$ cat config.mk
export PLATFORM = asap7
export DESIGN_NAME = pong_graph_flat
export DESIGN_NICKNAME = d
export VERILOG_FILES = /design/src/rtl/pong_pkg.sv /design/src/rtl/pong_graph_if.sv /design/src/rtl/pong_paddle.sv /design/src/rtl/pong_graph.sv /design/src/flat_wrapper.sv
export SDC_FILE = /design/constraint.sdc
export NUM_CORES = 1
export LEC_CHECK = 0
export ABC_CLOCK_PERIOD_IN_PS = 890
export BUFFER_PORTS_ARGS = -buffer_cell BUFx2_ASAP7_75t_R
export CORE_MARGIN = 2.5
export CORE_UTILIZATION = 55
export CORNER = BC
export CTS_CLUSTER_DIAMETER = 40
export DETAILED_ROUTE_END_ITERATION = 6
export PLACE_DENSITY_LB_ADDON = 0.05
export SYNTH_ARGS = -nofsm -noshare
export SYNTH_HDL_FRONTEND = slang
export SYNTH_SLANG_ARGS = --single-unit
$ cat constraint.sdc
# times in ps, capacitances in fF
create_clock -name clk -period 890 [get_ports clk]
set_input_delay 89 -clock clk [delete_from_list [all_inputs] [get_ports clk]]
set_output_delay 89 -clock clk [all_outputs]
set_load 5 [all_outputs]
$ cat src/rtl/pong_pkg.sv
// Shared constants, colours and state type for the Pong pixel generator.
package pong_pkg;

    localparam logic [9:0] H_VIS    = 10'd640;
    localparam logic [9:0] V_VIS    = 10'd480;

    localparam logic [9:0] WALL_X_L = 10'd32;
    localparam logic [9:0] WALL_X_R = 10'd35;

    localparam logic [9:0] PAD_X_L  = 10'd600;
    localparam logic [9:0] PAD_X_R  = 10'd603;
    localparam logic [9:0] PAD_LAST = 10'd71;
    localparam logic [9:0] PAD_Y0   = 10'd204;

    localparam logic [9:0] BALL_LAST = 10'd7;
    localparam logic [9:0] BALL_X0   = 10'd316;
    localparam logic [9:0] BALL_Y0   = 10'd236;

    localparam logic [9:0] TICK_X = 10'd0;
    localparam logic [9:0] TICK_Y = 10'd481;

    localparam logic [11:0] COL_WALL = 12'h00F;
    localparam logic [11:0] COL_PAD  = 12'h0F0;
    localparam logic [11:0] COL_BALL = 12'hF00;
    localparam logic [11:0] COL_BG   = 12'h000;

    typedef enum logic [1:0] {
        SERVE = 2'd0,
        PLAY  = 2'd1,
        MISS  = 2'd2
    } state_t;

    function automatic logic in_range(input logic [9:0] v, input logic [9:0] lo,
                                      input logic [9:0] hi);
        return (v >= lo) && (v <= hi);
    endfunction

endpackage

$ cat src/rtl/pong_graph_if.sv
// Pixel-position, button and colour/event signals between the sync stage and pong_graph.
interface pong_graph_if;
    logic [9:0]  pixel_x;
    logic [9:0]  pixel_y;
    logic        video_on;
    logic        btn_up;
    logic        btn_down;
    logic [11:0] rgb;
    logic        hit;
    logic        miss;

    modport master (
        output pixel_x, pixel_y, video_on, btn_up, btn_down,
        input  rgb, hit, miss
    );

    modport slave (
        input  pixel_x, pixel_y, video_on, btn_up, btn_down,
        output rgb, hit, miss
    );
endinterface

$ cat src/rtl/pong_paddle.sv
// Player paddle: position register stepped once per frame, clamped to the screen, plus draw test.
module pong_paddle
    import pong_pkg::*;
#(
    parameter int PAD_V = 4
) (
    input  logic       clk,
    input  logic       rst,
    input  logic       refr_tick,
    input  logic       btn_up,
    input  logic       btn_down,
    input  logic [9:0] pixel_x,
    input  logic [9:0] pixel_y,
    output logic [9:0] pad_y,
    output logic       pad_on
);
    localparam logic [9:0] PAD_V_W = 10'(PAD_V);

    logic [9:0] pad_y_r;

    // Paddle top moves a whole step or not at all; opposing buttons cancel.
    always_ff @(posedge clk or posedge rst) begin
        if (rst) begin
            pad_y_r <= PAD_Y0;
        end else if (refr_tick) begin
            if (btn_down && !btn_up && (pad_y_r + PAD_LAST < V_VIS - 10'd1 - PAD_V_W)) begin
                pad_y_r <= pad_y_r + PAD_V_W;
            end else if (btn_up && !btn_down && (pad_y_r > PAD_V_W)) begin
                pad_y_r <= pad_y_r - PAD_V_W;
            end else begin
                pad_y_r <= pad_y_r;
            end
        end else begin
            pad_y_r <= pad_y_r;
        end
    end

    assign pad_y  = pad_y_r;
    assign pad_on = in_range(pixel_x, PAD_X_L, PAD_X_R) &&
                    in_range(pixel_y, pad_y_r, pad_y_r + PAD_LAST);

endmodule

$ cat src/rtl/pong_graph.sv
// Pong pixel generator: wall, paddle and ball state, serve/play/miss control and colour output.
module pong_graph
    import pong_pkg::*;
#(
    parameter int BALL_V       = 2,
    parameter int PAD_V        = 4,
    parameter int SERVE_FRAMES = 60,
    parameter int MISS_FRAMES  = 30
) (
    input  logic       clk,
    input  logic       rst,
    pong_graph_if.slave bus
);
    localparam logic [9:0] BV         = 10'(BALL_V);
    localparam logic [9:0] BV_NEG     = 10'd0 - BV;
    localparam logic [5:0] SERVE_LAST = 6'(SERVE_FRAMES - 1);
    localparam logic [5:0] MISS_LAST  = 6'(MISS_FRAMES - 1);

    logic        tick_prev_r;
    logic        tick_cond_s;
    logic        refr_tick_s;
    state_t      state_r;
    logic [5:0]  frame_cnt_r;
    logic [9:0]  ball_x_r, ball_y_r;
    logic [9:0]  x_delta_r, y_delta_r;
    logic        hit_r, miss_r;
    logic [11:0] rgb_r;

    logic [9:0]  pad_y_s;
    logic        pad_on_s, wall_on_s, ball_on_s;
    logic [9:0]  x_delta_s, y_delta_s;
    logic        pad_hit_s, edge_miss_s;
    logic [11:0] rgb_s;

    // Pixel counts dwell several clocks, so the frame tick is the rising edge of the match.
    assign tick_cond_s = (bus.pixel_y == TICK_Y) && (bus.pixel_x == TICK_X);
    assign refr_tick_s = tick_cond_s && !tick_prev_r;

    pong_paddle #(.PAD_V(PAD_V)) u_paddle (
        .clk       (clk),
        .rst       (rst),
        .refr_tick (refr_tick_s),
        .btn_up    (bus.btn_up),
        .btn_down  (bus.btn_down),
        .pixel_x   (bus.pixel_x),
        .pixel_y   (bus.pixel_y),
        .pad_y     (pad_y_s),
        .pad_on    (pad_on_s)
    );

    // Collision decisions on the current ball position; a paddle return overrides an edge miss.
    always_comb begin
        y_delta_s   = y_delta_r;
        x_delta_s   = x_delta_r;
        pad_hit_s   = 1'b0;
        edge_miss_s = 1'b0;
        if (ball_y_r <= BV) begin
            y_delta_s = BV;
        end else if (ball_y_r + BALL_LAST >= V_VIS - 10'd1 - BV) begin
            y_delta_s = BV_NEG;
        end else begin
            y_delta_s = y_delta_r;
        end
        pad_hit_s = in_range(ball_x_r + BALL_LAST, PAD_X_L, PAD_X_R) &&
                    !x_delta_r[9] && (x_delta_r != 10'd0) &&
                    (ball_y_r <= pad_y_s + PAD_LAST) &&
                    (ball_y_r + BALL_LAST >= pad_y_s);
        edge_miss_s = !pad_hit_s && (ball_x_r + BALL_LAST >= H_VIS - 10'd1);
        if (pad_hit_s) begin
            x_delta_s = BV_NEG;
        end else if (ball_x_r <= WALL_X_R + BV) begin
            x_delta_s = BV;
        end else begin
            x_delta_s = x_delta_r;
        end
    end

    // Ball state machine, stepped once per frame; hit/miss are one-clock registered pulses.
    always_ff @(posedge clk or posedge rst) begin
        if (rst) begin
            state_r     <= SERVE;
            frame_cnt_r <= 6'd0;
            ball_x_r    <= BALL_X0;
            ball_y_r    <= BALL_Y0;
            x_delta_r   <= BV_NEG;
            y_delta_r   <= BV;
            hit_r       <= 1'b0;
            miss_r      <= 1'b0;
        end else begin
            hit_r  <= 1'b0;
            miss_r <= 1'b0;
            if (refr_tick_s) begin
                case (state_r)
                    SERVE: begin
                        ball_x_r <= BALL_X0;
                        ball_y_r <= BALL_Y0;
                        if (frame_cnt_r == SERVE_LAST) begin
                            state_r     <= PLAY;
                            frame_cnt_r <= 6'd0;
                            x_delta_r   <= BV_NEG;
                            y_delta_r   <= BV;
                        end else begin
                            frame_cnt_r <= frame_cnt_r + 6'd1;
                        end
                    end
                    PLAY: begin
                        x_delta_r <= x_delta_s;
                        y_delta_r <= y_delta_s;
                        ball_x_r  <= ball_x_r + x_delta_s;
                        ball_y_r  <= ball_y_r + y_delta_s;
                        hit_r     <= pad_hit_s;
                        if (edge_miss_s) begin
                            miss_r      <= 1'b1;
                            state_r     <= MISS;
                            frame_cnt_r <= 6'd0;
                        end
                    end
                    MISS: begin
                        if (frame_cnt_r == MISS_LAST) begin
                            state_r     <= SERVE;
                            frame_cnt_r <= 6'd0;
                            ball_x_r    <= BALL_X0;
                            ball_y_r    <= BALL_Y0;
                        end else begin
                            frame_cnt_r <= frame_cnt_r + 6'd1;
                        end
                    end
                    default: begin
                        state_r     <= SERVE;
                        frame_cnt_r <= 6'd0;
                    end
                endcase
            end
        end
    end

    assign wall_on_s = in_range(bus.pixel_x, WALL_X_L, WALL_X_R);
    assign ball_on_s = (state_r != MISS) &&
                       in_range(bus.pixel_x, ball_x_r, ball_x_r + BALL_LAST) &&
                       in_range(bus.pixel_y, ball_y_r, ball_y_r + BALL_LAST);

    // Colour priority: wall over paddle over ball over background, blanked outside video.
    always_comb begin
        rgb_s = COL_BG;
        if (!bus.video_on) begin
            rgb_s = COL_BG;
        end else if (wall_on_s) begin
            rgb_s = COL_WALL;
        end else if (pad_on_s) begin
            rgb_s = COL_PAD;
        end else if (ball_on_s) begin
            rgb_s = COL_BALL;
        end else begin
            rgb_s = COL_BG;
        end
    end

    // Output colour register and tick edge-detect history.
    always_ff @(posedge clk or posedge rst) begin
        if (rst) begin
            rgb_r       <= COL_BG;
            tick_prev_r <= 1'b0;
        end else begin
            rgb_r       <= rgb_s;
            tick_prev_r <= tick_cond_s;
        end
    end

    assign bus.rgb  = rgb_r;
    assign bus.hit  = hit_r;
    assign bus.miss = miss_r;

endmodule

$ cat src/flat_wrapper.sv
// flat-port wrapper written by rule: the top's interface ports become plain ports
module pong_graph_flat import pong_pkg::*;
#(
    parameter int BALL_V       = 2,
    parameter int PAD_V        = 4,
    parameter int SERVE_FRAMES = 60,
    parameter int MISS_FRAMES  = 30
)
  (clk, rst, bus_pixel_x, bus_pixel_y, bus_video_on, bus_btn_up, bus_btn_down, bus_rgb, bus_hit, bus_miss);
  pong_graph_if bus_i ();
  input  logic clk;
  input  logic rst;
  input wire logic [$bits(bus_i.pixel_x)-1:0] bus_pixel_x;
  input wire logic [$bits(bus_i.pixel_y)-1:0] bus_pixel_y;
  input wire logic [$bits(bus_i.video_on)-1:0] bus_video_on;
  input wire logic [$bits(bus_i.btn_up)-1:0] bus_btn_up;
  input wire logic [$bits(bus_i.btn_down)-1:0] bus_btn_down;
  output wire logic [$bits(bus_i.rgb)-1:0] bus_rgb;
  output wire logic [$bits(bus_i.hit)-1:0] bus_hit;
  output wire logic [$bits(bus_i.miss)-1:0] bus_miss;
  assign bus_i.pixel_x = bus_pixel_x;
  assign bus_i.pixel_y = bus_pixel_y;
  assign bus_i.video_on = bus_video_on;
  assign bus_i.btn_up = bus_btn_up;
  assign bus_i.btn_down = bus_btn_down;
  assign bus_rgb = bus_i.rgb;
  assign bus_hit = bus_i.hit;
  assign bus_miss = bus_i.miss;
  pong_graph #(.BALL_V(BALL_V), .PAD_V(PAD_V), .SERVE_FRAMES(SERVE_FRAMES), .MISS_FRAMES(MISS_FRAMES)) u_core (.clk(clk), .rst(rst), .bus(bus_i));
endmodule
After elaboration in Yosys (flattened, before gate mapping) --
Cells that the tools add are included.
Storage, ports and cells: word-level logic and storage cells 115, output and inout port bits 14, input port bits 25, register bits 73
Cells by class: muxes and demuxes 31, eq/ne operators 9, order comparisons 20, add/sub/neg operators 8, reductions and logical operators 36
Operators with widths (number):
- $mux W10 | 10
- $pmux W10 S3 | 2
- $mux W12 | 4
- $ge A10 B10 Y1 | 4
- $le A10 B10 Y1 | 4
- $pmux W10 S2 | 2
- $add A10 B3 Y10 const B | 3
- $ge A10 B10 Y1 const B | 3
- $add A10 B10 Y10 | 2
- $le A10 B10 Y1 const B | 2
- $le A10 B6 Y1 const B | 2
- $logic_and A1 B1 Y1 | 20
- $mux W6 | 3
- $pmux W6 S3 | 1
- $add A10 B7 Y10 const B | 1
- $eq A10 B9 Y1 const B | 1
- $ge A10 B6 Y1 const B | 1
- $ge A10 B9 Y1 const B | 1
- $gt A10 B3 Y1 const B | 1
- $le A10 B2 Y1 const B | 1
- $logic_not A10 Y1 | 1
- $lt A10 B9 Y1 const B | 1
- $reduce_bool A10 Y1 | 1
- $sub A10 B3 Y10 const B | 1
- 17 further kinds | 32

Logic depth before layout (Yosys ltp) --
Gate-level depths: netlist of run 1.
word-level depth 12, mapped depth 20, mapped depth without buffers 18

By module --
A second synthesis of run 1 with hierarchy kept.
Second synthesis, totals: cell total of the unflattened synthesis 862, area, all modules 107.469 sq um
Modules (own cells, without submodules):
- pong_graph | area each 90.673 sq um, sequential area each 20.470 sq um, instances 1, cells each 725
- pong_paddle | area each 16.796 sq um, sequential area each 3.033 sq um, instances 1, cells each 137

Worst setup path before layout of run 1 --
Ideal clock, no wire load.
path kind reg2reg, start point reg u_core.ball_y_r[1], end point reg u_core.ball_y_r[9], path slack 426.0 ps, clock period less this slack 464.0 ps, arrival time 449.1 ps, data required time 875.1 ps, buffers on the path 2, stages on the path, launching flop included 21, cell sequence DFFASRHQNx1 BUFx3 AND3x1 OR4x1 NOR2x1 OR2x2 BUFx2 INVx1 OR3x1 OR2x2 FAx1 FAx1 OA31x2 OA31x2 MAJx2 MAJx2 MAJx2 AO21x1 OA21x2 XNOR2x2 AO22x1
Between the ends: longest elaborated chain between the ends 6, elaborated cells on any way between the ends 7, classes of those cells 2 x add/sub; 2 x order compare; 3 x mux
Ends and longest elaborated chain:
- start: declaration | line pong_graph.sv:24 | logic [9:0] ball_x_r, ball_y_r;
- start signal: assignment | line pong_graph.sv:110 | ball_y_r <= ball_y_r + y_delta_s;
- $add A10 B3 Y10 | line pong_graph.sv:59 | end else if (ball_y_r + BALL_LAST >= V_VIS - 10'd1 - BV) begin
- $ge A10 B9 Y1 | line pong_graph.sv:59
- $mux W10 | line pong_graph.sv:59
- $mux W10 | line pong_graph.sv:57 | if (ball_y_r <= BV) begin
- $add A10 B10 Y10 * | line pong_graph.sv:110
- $pmux W10 S3 * | line pong_graph.sv:93 | case (state_r)
Mark *: on every way between the ends. The rest lies on a longest branch, timed or not. A chain may end at the register's enable or synchronous reset.

Final worst setup path of run 1 --
start point reg u_core.u_paddle.pad_y_r[2] (netlist: u_core.u_paddle.pad_y[2]), end point reg u_core.ball_x_r[8]
Between the ends: longest elaborated chain between the ends 7, elaborated cells on any way between the ends 8, classes of those cells 2 x add/sub; 2 x order compare; 2 x mux; 2 x reduce/logical
Ends and longest elaborated chain:
- start: declaration | line pong_paddle.sv:19 | logic [9:0] pad_y_r;
- start signal: assignment | line pong_paddle.sv:27 | pad_y_r <= pad_y_r + PAD_V_W;
- start signal: assignment | line pong_paddle.sv:29 | pad_y_r <= pad_y_r - PAD_V_W;
- start signal: assignment | line pong_paddle.sv:31 | pad_y_r <= pad_y_r;
- $add A10 B7 Y10 | line pong_graph.sv:66 | (ball_y_r <= pad_y_s + PAD_LAST) &&
- $le A10 B10 Y1 | line pong_graph.sv:66
- $logic_and A1 B1 Y1 | line pong_graph.sv:65 | !x_delta_r[9] && (x_delta_r != 10'd0) &&
- $logic_and A1 B1 Y1 * | line pong_graph.sv:66
- $mux W10 * | line pong_graph.sv:69 | if (pad_hit_s) begin
- $add A10 B10 Y10 * | line pong_graph.sv:109 | ball_x_r <= ball_x_r + x_delta_s;
- $pmux W10 S3 * | line pong_graph.sv:93
- end signal: assignment | line pong_graph.sv:109
- end: declaration | line pong_graph.sv:24
Marks and branches as above.

==> impl_results.md, run 1 <==
- Status: completed
- Synth top area share: roughly a quarter
- CP Data Required Time: 924 ps
- Worst-Margin Slew: 247 ps
- Lkg Pwr: 66.8 nW
- Yosys Warn Count: 1
- Clk Latency, worst-skew pair: 48 ps
- Detailed-route wire length: 2000 um
- Vias in the first global route: between 6000 and 7000
- Total CTS buffers: 9
- IO Count: 39
- Die height: 18.0 um
- Reg2reg setup slack: 328 ps
- Register bit total from synthesis: 62
- Setup TNS: 0 ps
- Initial DRC Count: 221
- IO buf count: 38
- Layout area overhead: 5.55%
- CTS tree: done
- Clock transition at path regs: ~17 ps
- Post-Synthesis Cells: 753
- P per Cell Area: between 1500 and 2000 nW/um^2
- Reg2reg path depth: 15
- Nets: 831
- Final Slew Violations: 0
- RSZ-0062 raised after global routing: no
- Sw Ratio: about a third
- WHS: 36.7 ps
- Crit path kind: reg -> reg
- Initial Util: 56.7%
- HP Class: reg -> reg
- R2r startpoint: u_core.u_paddle.pad_y[2]
- Largest net degree at the start of global routing: 44
- Startpoint types: flip-flop
- Most common flop cell mapped by yosys: DFFASRHQNx1
- Core Rows: 47
- Synth Cell Area: between 90 and 100 um^2
- Worst endpoint data arrival time: between 500 and 600 ps
- Layout fillers: 905
- Root Driver: BUFx4
- List of most frequent post-synthesis cells: INVx1, DFFASRHQNx1, AO21x1
- Total of max-cap violations: 0
- Fin. Hold Viols: 0
- GRT Overall Usage: 7.34%
- M2 usage: 17.7%
- First drt pass iteration count: 4
- Final core utilization: between 50% and 60%
- Post-route ant nets: 0
- Via count: between 7000 and 8000
- Sequential group share of total power: 43.4%
- Largest area contributor in the netlist: DFFASRHQNx1
- FF+latch area: 23.5 um^2
- Htree depth: 3
- Clk_skew: 3.35 ps
- Die X: 18.0 um
- Worst VDD drop: 665 uV
- Crit path capture: u_core.ball_x_r[8]
- Inserted Diodes: 0
- Final min period: about 560 ps
- Final RePlAce weighted congestion: approximately 0.57
- Async S/R FF share, synth: between 90% and 100%
- Clock power share: 43.3%
- Vias per cell: 7.98
- Final setup viols: 0
- M3 GRT Util: 14.5%
- Multi-input gate area: 62.1 um^2
- Share of cells above drive strength 1: 35.5%
- Crit Path Max Fanout: 21
- Pint: around 0.00012 W
- Total congestion overflow: 0
- Busiest grt layer: M2
- Count leader, synth: INVx1
- GR Util M4: 1.79%
- Synth top area cells: DFFASRHQNx1, MAJx2, XNOR2x2, AO21x1, OA21x2
- First-pass GRT wire length: between 3000 and 4000 um
- Highest Clock Rate: between 1.5 and 2 GHz
- Resized cells post-CTS: 0
- Routed length per instance: around 2.2 um
- Crit end category: flip-flop
- DRC errors left: 0
- Cts hold-fix bufs: 0
- Critical Path Start: u_core.u_paddle.pad_y[2]
- Total die area: around 320 um^2
- HP Start: u_core.y_delta_r[0]
- Clk buf depth: 2
- Half-perimeter wire length after placement: 1570 um
- Placeable Area: around 160 um^2
- R2R Path End: u_core.ball_x_r[8]
- Register area share after synthesis: 25.2%
- Gate power share: 13.3%
- Clock sink total: 62
- P_sw: 0.0000560 W
- Period Utilization, post-route: between 60% and 70%
- Setup bufs post-CTS: 0
- Synth cell types: 42
- Headroom to the max-slew limit: 22.8%
- Syn Area/Cell: 0.124 um^2
==> through the flow <==
step	power (W)	instances	cell area, um^2	worst slack (ps)
after floorplan	0.0000964	814	95.9	426
after global placement	0.000101	886	96.9	351
after detailed placement	0.000102	886	96.9	341
after CTS	0.000177	902	98.4	339
after global routing	0.000182	902	98.4	312
final	0.000176	902	98.4	328
==> area by class of cell <==
class | instances | area share (%)
inverters | 68 | 3.05
multi-input cells | 561 | 63.0
repair buffers | 39 | 2.90
flip-flops and latches | 62 | 23.9
clock inverters | 5 | 0.415
tie cells | 62 | 2.75
well taps | 94 | 2.78
clock buffers | 11 | 1.18
==> sequential cells by signal (all words and copies together) (netlist names) <==
name                   cells
u_core.ball_x_r           10
u_core.ball_y_r           10
u_core.x_delta_r          10
u_core.y_delta_r          10
u_core.u_paddle.pad_y      8
u_core.frame_cnt_r         6
u_core.bus.rgb             3
u_core.state_r             2
u_core.bus.hit             1
u_core.bus.miss            1
u_core.tick_prev_r         1
==> worst max-delay path, cell delays in order (launching register included) <==
cell and delay (ps):
DFFASRHQNx1 78, OR4x1 59, NAND2x1 23, XNOR2x2 33, AOI22x1 12, AND3x1 23, AOI211x1 100, OR4x1 63
FAx1 21, INVx1 17, MAJx2 25, OAI21x1 12, AO21x1 18, AO21x1 16, XOR2x2 20, AOI22x1 10
==> how the worst min path moves through the flow <==
stage                                     end  slack [ps]  depth (start not counted)
after detailed placement  u_core.y_delta_r[0]          37                          1
final                     u_core.y_delta_r[0]          37                          1
after CTS                 u_core.y_delta_r[0]          37                          1
after global placement    u_core.y_delta_r[0]          36                          1
after floorplan           u_core.y_delta_r[0]          35                          1
after global routing      u_core.y_delta_r[0]          37                          1
==> routing by layer <==
layer / up-vias / routed length [um] / share of wire (%)
M1: 2661 / - / -
M2: 4086 / 809 / 40
M3: 418 / 981 / 49
M4: 34 / 175 / 8.7
M5: 0 / 36 / 1.8
M6: 0 / 0 / 0
M7: - / 0 / 0
==> cells in the final DEF, fill, tap and decap left out, drive strengths merged, types with 26 or more instances in the layout <==
| master | n |
|---|---|
| OR3 | 39 |
| OAI21 | 32 |
| NAND2 | 26 |
| AO21 | 60 |
| XNOR2 | 39 |
| AND3 | 27 |
| DFFASRHQN | 62 |
| INV | 73 |
| MAJ | 46 |
| BUF | 50 |
| OR2 | 38 |
| NOR2 | 41 |
| OA21 | 45 |
| TIEHI | 62 |
==> power by group through the flow <==
stage	Sequential [W]	Clock [W]	Combinational [W]
floorplan	0.0000786	0	0.0000177
global placement	0.0000784	0	0.0000231
CTS	0.0000762	0.0000775	0.0000233
global route	0.0000761	0.0000810	0.0000245
detailed placement	0.0000784	0	0.0000232
finish	0.0000762	0.0000761	0.0000234
==> logic make-up (layout without fill, tap and decap cells) <==
| family | after synthesis | after routing | share of synthesized area, % |
|---|---|---|---|
| compound gates | 214 | 214 | 26.0 |
| xor+xnor | 52 | 52 | 8.97 |
| fa+ha+maj | 49 | 49 | 7.13 |
| buf+inv | 129 | 123 | 8.22 |
| flops | 62 | 62 | 25.2 |
| other cells | 1 | 62 | 0.0469 |
| simple gates | 246 | 246 | 24.4 |
(Power assumes the default switching activity.)
==> run 2, diff against run 1 <==
Settings changed: ABC_CLOCK_PERIOD_IN_PS 890 to 500.
Clock period 890 ps to 500 ps, I/O delays scaled along.
==> impl_results.md, run 2 (synthesis results as in run 1) <==
- Status: completed
- Total congestion overflow: 0 (unchanged)
- Hold Path Depth: 2 (+1)
- Final min period: 463 ps (-99.5 ps)
- Crit end category: flip-flop
- Detailed-route wire length: 2080 um (+3.8%)
- Htree depth: 3 (unchanged)
- Most frequent cells in the layout: INVx1, DFFASRHQNx1, TIEHIx1
- Setup TNS: 0 ps (unchanged)
- Die X: 18.0 um (unchanged)
- GRT Overall Usage: 7.71% (+0.38 points)
- Post-route ant nets: 0 (unchanged)
- Share of cells above drive strength 1: 37.2% (+1.6 points)
- Vias in the first global route: 6548 (+5.5%)
- HP Class: in -> reg
- Most common cell after layout, fill and taps aside: INVx1
- Layout area overhead: 7.47%
- Reg2reg path depth: 18 (+3)
- Largest net degree at the start of global routing: 50 (+14%)
- Period Utilization, post-route: 92.6% (+29 points)
- Headroom to the max-slew limit: 37.3% (+15 points)
- Placeable Area: 164 um^2 (unchanged)
- Inserted Diodes: 0 (unchanged)
- P per Cell Area: 3100 nW/um^2 (+73%)
- Fin. Hold Viols: 0 (unchanged)
- Worst-Margin Slew: 201 ps (-46.5 ps)
- IO Count: 39 (unchanged)
- Vias per cell: 7.83 (-1.8%)
- Startpoint types: flip-flop
- Highest Clock Rate: 2.16 GHz (+21%)
- Via count: 7231 (+0.44%)
- Worst VDD drop: 1080 uV (+63%)
- Layout fillers: 925 (+2.2%)
- Root Driver: BUFx4
- Routed length per instance: 2.25 um (+1.5%)
- Half-perimeter wire length after placement: 1630 um (+3.8%)
- Final Slew Violations: 0 (unchanged)
- Worst endpoint data arrival time: 497 ps (-99 ps)
- DRC errors left: 0 (unchanged)
- CTS tree: done
- Die height: 18.0 um (unchanged)
- Clk_skew: 3.21 ps (-0.137 ps)
- Setup ws final: 37.2 ps (-291 ps)
- First-pass GRT wire length: 3310 um (+5.1%)
- Nets: 852 (+2.5%)
- Total die area: 325 um^2 (unchanged)
- Clock transition at path regs: 18 ps (about the same)
- Final setup viols: 0 (unchanged)
- Resized cells post-CTS: 0 (unchanged)
- Final core utilization: 60.9% (+1.1 points)
- Core Rows: 47 (unchanged)
- IO buf count: 38 (unchanged)
- Initial DRC Count: 137 (-38%)
- Clk buf depth: 2 (unchanged)
- Setup bufs post-CTS: 0 (unchanged)
- RSZ-0062 raised after global routing: no
- Clock sink total: 62 (unchanged)
- Final RePlAce weighted congestion: 0.573 (+0.54%)
- WHS: 12.8 ps (-23.9 ps)
- First drt pass iteration count: 4 (unchanged)
- Crit Path Max Fanout: 10 (-52%)
- Crit path kind: reg -> reg
- CP Data Required Time: 534 ps (-390 ps)
- Total of max-cap violations: 0 (unchanged)
- Initial Util: 56.7% (unchanged)
- Cts hold-fix bufs: 0 (unchanged)
- Lkg Pwr: 69.2 nW (+3.6%)
- Pre-CTS WS: 41.6 ps (-300 ps)
- Clk Latency, worst-skew pair: 48 ps (about the same)
- Total CTS buffers: 9 (unchanged)
==> run 2: layout make-up <==
| type | instances | area, um^2 | share of cell area, % |
|---|---|---|---|
| Multi-Input combinational cell | 561 | 62.1 | 61.9 |
| Sequential cell | 62 | 23.5 | 23.4 |
| Timing Repair Buffer | 60 | 4.69 | 4.68 |
| Inverter | 68 | 3.00 | 3.00 |
| Tap cell | 94 | 2.74 | 2.73 |
| Tie cell | 62 | 2.71 | 2.71 |
| Clock buffer | 10 | 0.991 | 0.989 |
| Clock inverter | 6 | 0.539 | 0.538 |
==> run 2: final timing paths <==
check | slack [ps] | from | end
max reg2reg | 37 | u_core.ball_y_r[4] | u_core.ball_y_r[9]
min reg2reg | 38 | u_core.y_delta_r[0] | u_core.y_delta_r[0]
max | 37 | u_core.ball_y_r[4] | u_core.ball_y_r[9]
min | 13 | bus_video_on | u_core.bus.rgb[3]
min in group asynchronous | 44 | rst | u_core.frame_cnt_r[3]
max in group asynchronous | 365 | rst | u_core.y_delta_r[1]
==> run 2: per-stage QoR <==
| step | std cells | total power, W | instance area, um^2 |
|---|---|---|---|
| global placement | 907 | 0.000181 | 98.7 |
| finish | 923 | 0.000310 | 100 |
| floorplan | 814 | 0.000171 | 95.9 |
| CTS | 923 | 0.000313 | 100 |
| detailed placement | 907 | 0.000181 | 98.7 |
| global route | 923 | 0.000321 | 100 |
==> run 2: worst max-delay path, stage by stage, from the launching register on <==
cell and delay (ps):
DFFASRHQNx1 44, OR4x1 33, OR4x1 37, NOR2x1 16, OR2x2 29, INVx1 11, OR3x1 27, OR2x2 21
FAx1 25, FAx1 32, OA31x2 22, OA31x2 19, MAJx2 21, MAJx2 22, MAJx2 21, AO21x1 16
OA21x2 13, XNOR2x2 20, AO22x1 15
==> run 2: routing by layer <==
metal	wire, um	track usage [%]
M2	845	18.6
M3	1040	15.5
M4	170	1.58
M5	29	1.53
M6	0	0
M7	0	0
==> run 2: where the power goes <==
part	total [W]	switching [W]	internal [W]	leakage [nW]
Sequential	0.000136	0.0000000202	0.000135	7.31
Clock	0.000133	0.0000796	0.0000533	1.14
Combinational	0.0000419	0.0000246	0.0000173	60.7
Total	0.000310	0.000104	0.000206	69.2
==> run 3, diff against run 2 <==
Settings changed: PLACE_DENSITY set to 0.84, PLACE_DENSITY_LB_ADDON 0.05 to not set.
==> impl_results.md, run 3 (synthesis results as in run 1) <==
- Clock transition at path regs: 16 ps (-2 ps)
- Most frequent cells in the layout: INVx1, DFFASRHQNx1, TIEHIx1
- Clk_skew: 3.10 ps (-0.109 ps)
- Setup bufs post-CTS: 0 (unchanged)
- Resized cells post-CTS: 0 (unchanged)
- Final RePlAce weighted congestion: 0.572 (-0.10%)
- Initial Util: 56.7% (unchanged)
- Total of max-cap violations: 0 (unchanged)
- Crit-path cells: OR4x1 > OR4x1 > NOR2x1 > OR2x2 > INVx1 > OR3x1 > OR2x2 > FAx1 > FAx1 > OA31x2 > OA31x2 > MAJx2 > MAJx2 > MAJx2 > AO21x1 > OA21x2 > XNOR2x2 > AO22x1
- Total CTS buffers: 9 (unchanged)
- Crit end category: flip-flop
- Htree depth: 3 (unchanged)
- Worst VDD drop: 1600 uV (+48%)
- Post-route ant nets: 0 (unchanged)
- Total power: 0.000353 W (+14%)
- WHS: 13.1 ps (+0.267 ps)
- First drt pass iteration count: 3 (-1)
- Layout fillers: 900 (-2.7%)
- Root Driver: BUFx4
- RSZ-0062 raised after global routing: no
- Cell mode on critical path: MAJx2
- Final min period: 462 ps (-0.532 ps)
- Startpoint types: flip-flop
- Clk Latency, worst-skew pair: 47 ps (about the same)
- Die height: 18.0 um (unchanged)
- Crit Path Max Fanout: 10 (unchanged)
- Highest Clock Rate: 2.16 GHz (+0.12%)
- Status: completed
- Total congestion overflow: 0 (unchanged)
- Delay of the slowest cell on the worst path: 43 ps (about the same)
- Headroom to the max-slew limit: 39.8% (+2.5 points)
- Clk buf depth: 2 (unchanged)
- Setup ws final: 37.7 ps (+0.532 ps)
- M4 wire length: 211 um (+24%)
- Die X: 18.0 um (unchanged)
- Pre-CTS WS: 45.7 ps (+4.10 ps)
- Lkg Pwr: 69.8 nW (+0.88%)
- Final Slew Violations: 0 (unchanged)
- DRC errors left: 0 (unchanged)
- IO Count: 39 (unchanged)
- Crit path kind: reg -> reg
- Vias in the first global route: 6304 (-3.7%)
- Dpl cells: 906 (-0.11%)
- Post-route insts no fill: 921 (-0.22%)
- GRT Overall Usage: 7.12% (-0.59 points)
- Worst-Margin Slew: 193 ps (-7.97 ps)
- Cts hold-fix bufs: 0 (unchanged)
- Inserted Diodes: 0 (unchanged)
- CP Data Required Time: 533 ps (about the same)
- Slowest library cell on the worst path: DFFASRHQNx1
- Half-perimeter wire length after placement: 1490 um (-8.2%)
- HP Class: in -> reg
- Initial DRC Count: 132 (-3.6%)
- Vias per cell: 7.78 (-0.67%)
- Most common cell after layout, fill and taps aside: INVx1
- Worst endpoint data arrival time: 495 ps (-2 ps)
- CTS tree: done
- First-pass GRT wire length: 3100 um (-6.5%)
- Nets: 851 (-0.12%)
- Period Utilization, post-route: 92.5% (-0.11 points)
- P per Cell Area: 3510 nW/um^2 (+13%)
- Placeable Area: 164 um^2 (unchanged)
- IO buf count: 38 (unchanged)
- Via count: 7167 (-0.89%)
- Total die area: 325 um^2 (unchanged)
- Fin. Hold Viols: 0 (unchanged)
- Routed length per instance: 2.09 um (-7.4%)
- Largest net degree at the start of global routing: 46 (-8.0%)
- Core Rows: 47 (unchanged)
- Detailed-route wire length: 1920 um (-7.6%)
- Share of cells above drive strength 1: 37.0% (-0.15 points)
- Layout area overhead: 7.99%
- Final setup viols: 0 (unchanged)
- DRT M2 WL: 746 um (-12%)
- DR WL M3: 924 um (-11%)
- Clock sink total: 62 (unchanged)
- Setup TNS: 0 ps (unchanged)
==> run 3: path summary, 6_finish.rpt <==
| kind | from | to | slack [ps] | depth (start not counted) |
|---|---|---|---|---|
| setup / recovery | u_core.ball_y_r[4] | u_core.ball_y_r[9] | 38 | 18 |
| hold / removal | bus_video_on | u_core.bus.rgb[7] | 13 | 2 |
| setup reg to reg | u_core.ball_y_r[4] | u_core.ball_y_r[9] | 38 | 18 |
| hold reg to reg | u_core.y_delta_r[0] | u_core.y_delta_r[0] | 37 | 1 |
| max in group asynchronous | rst | u_core.ball_y_r[2] | 373 | 3 |
| min in group asynchronous | rst | u_core.y_delta_r[0] | 44 | 2 |
==> run 3: where the power goes <==
part	leakage, nW	total, W	switching, W	internal (W)
registers	7.31	0.000136	0.0000000215	0.000136
clock network	1.80	0.000176	0.0000698	0.000106
logic	60.7	0.0000416	0.0000243	0.0000172
total	69.8	0.000353	0.0000941	0.000259
==> run 3: metal layers <==
layer	GRT usage [%]	part of all wire [%]	vias to the layer above
M5	1.70	2.0	2
M2	17.3	39	3942
M4	1.81	11	36
M1	-	-	2701
M3	13.8	48	486
M6	0	0	0
M7	0	0	-
==> run 3: per-stage QoR <==
step	util, %	cell area, um^2
5_1_grt	61.2	101
3_3_place_gp	60.0	98.6
6_report	61.2	101
2_1_floorplan	-	95.9
4_1_cts	61.2	101
3_5_place_dp	60.0	98.6
==> run 3: final cells by class <==
class / instances / area, um^2 / share of cell area, %
Clock inverter: 1 / 0.0729 / 0.0724
Tie cell: 62 / 2.71 / 2.69
Clock buffer: 14 / 2.03 / 2.01
Multi-Input combinational cell: 561 / 62.1 / 61.6
Timing Repair Buffer: 59 / 4.61 / 4.57
Inverter: 68 / 3.00 / 2.98
Tap cell: 94 / 2.74 / 2.72
Sequential cell: 62 / 23.5 / 23.3
==> run 3: critical path, delay by kind of cell (launching register included) <==
family | cells | cell delay (ps)
fa+ha+maj | 5 | 121
flops | 1 | 43
compound gates | 5 | 84
buf+inv | 1 | 11
xor+xnor | 1 | 19
simple gates | 6 | 166
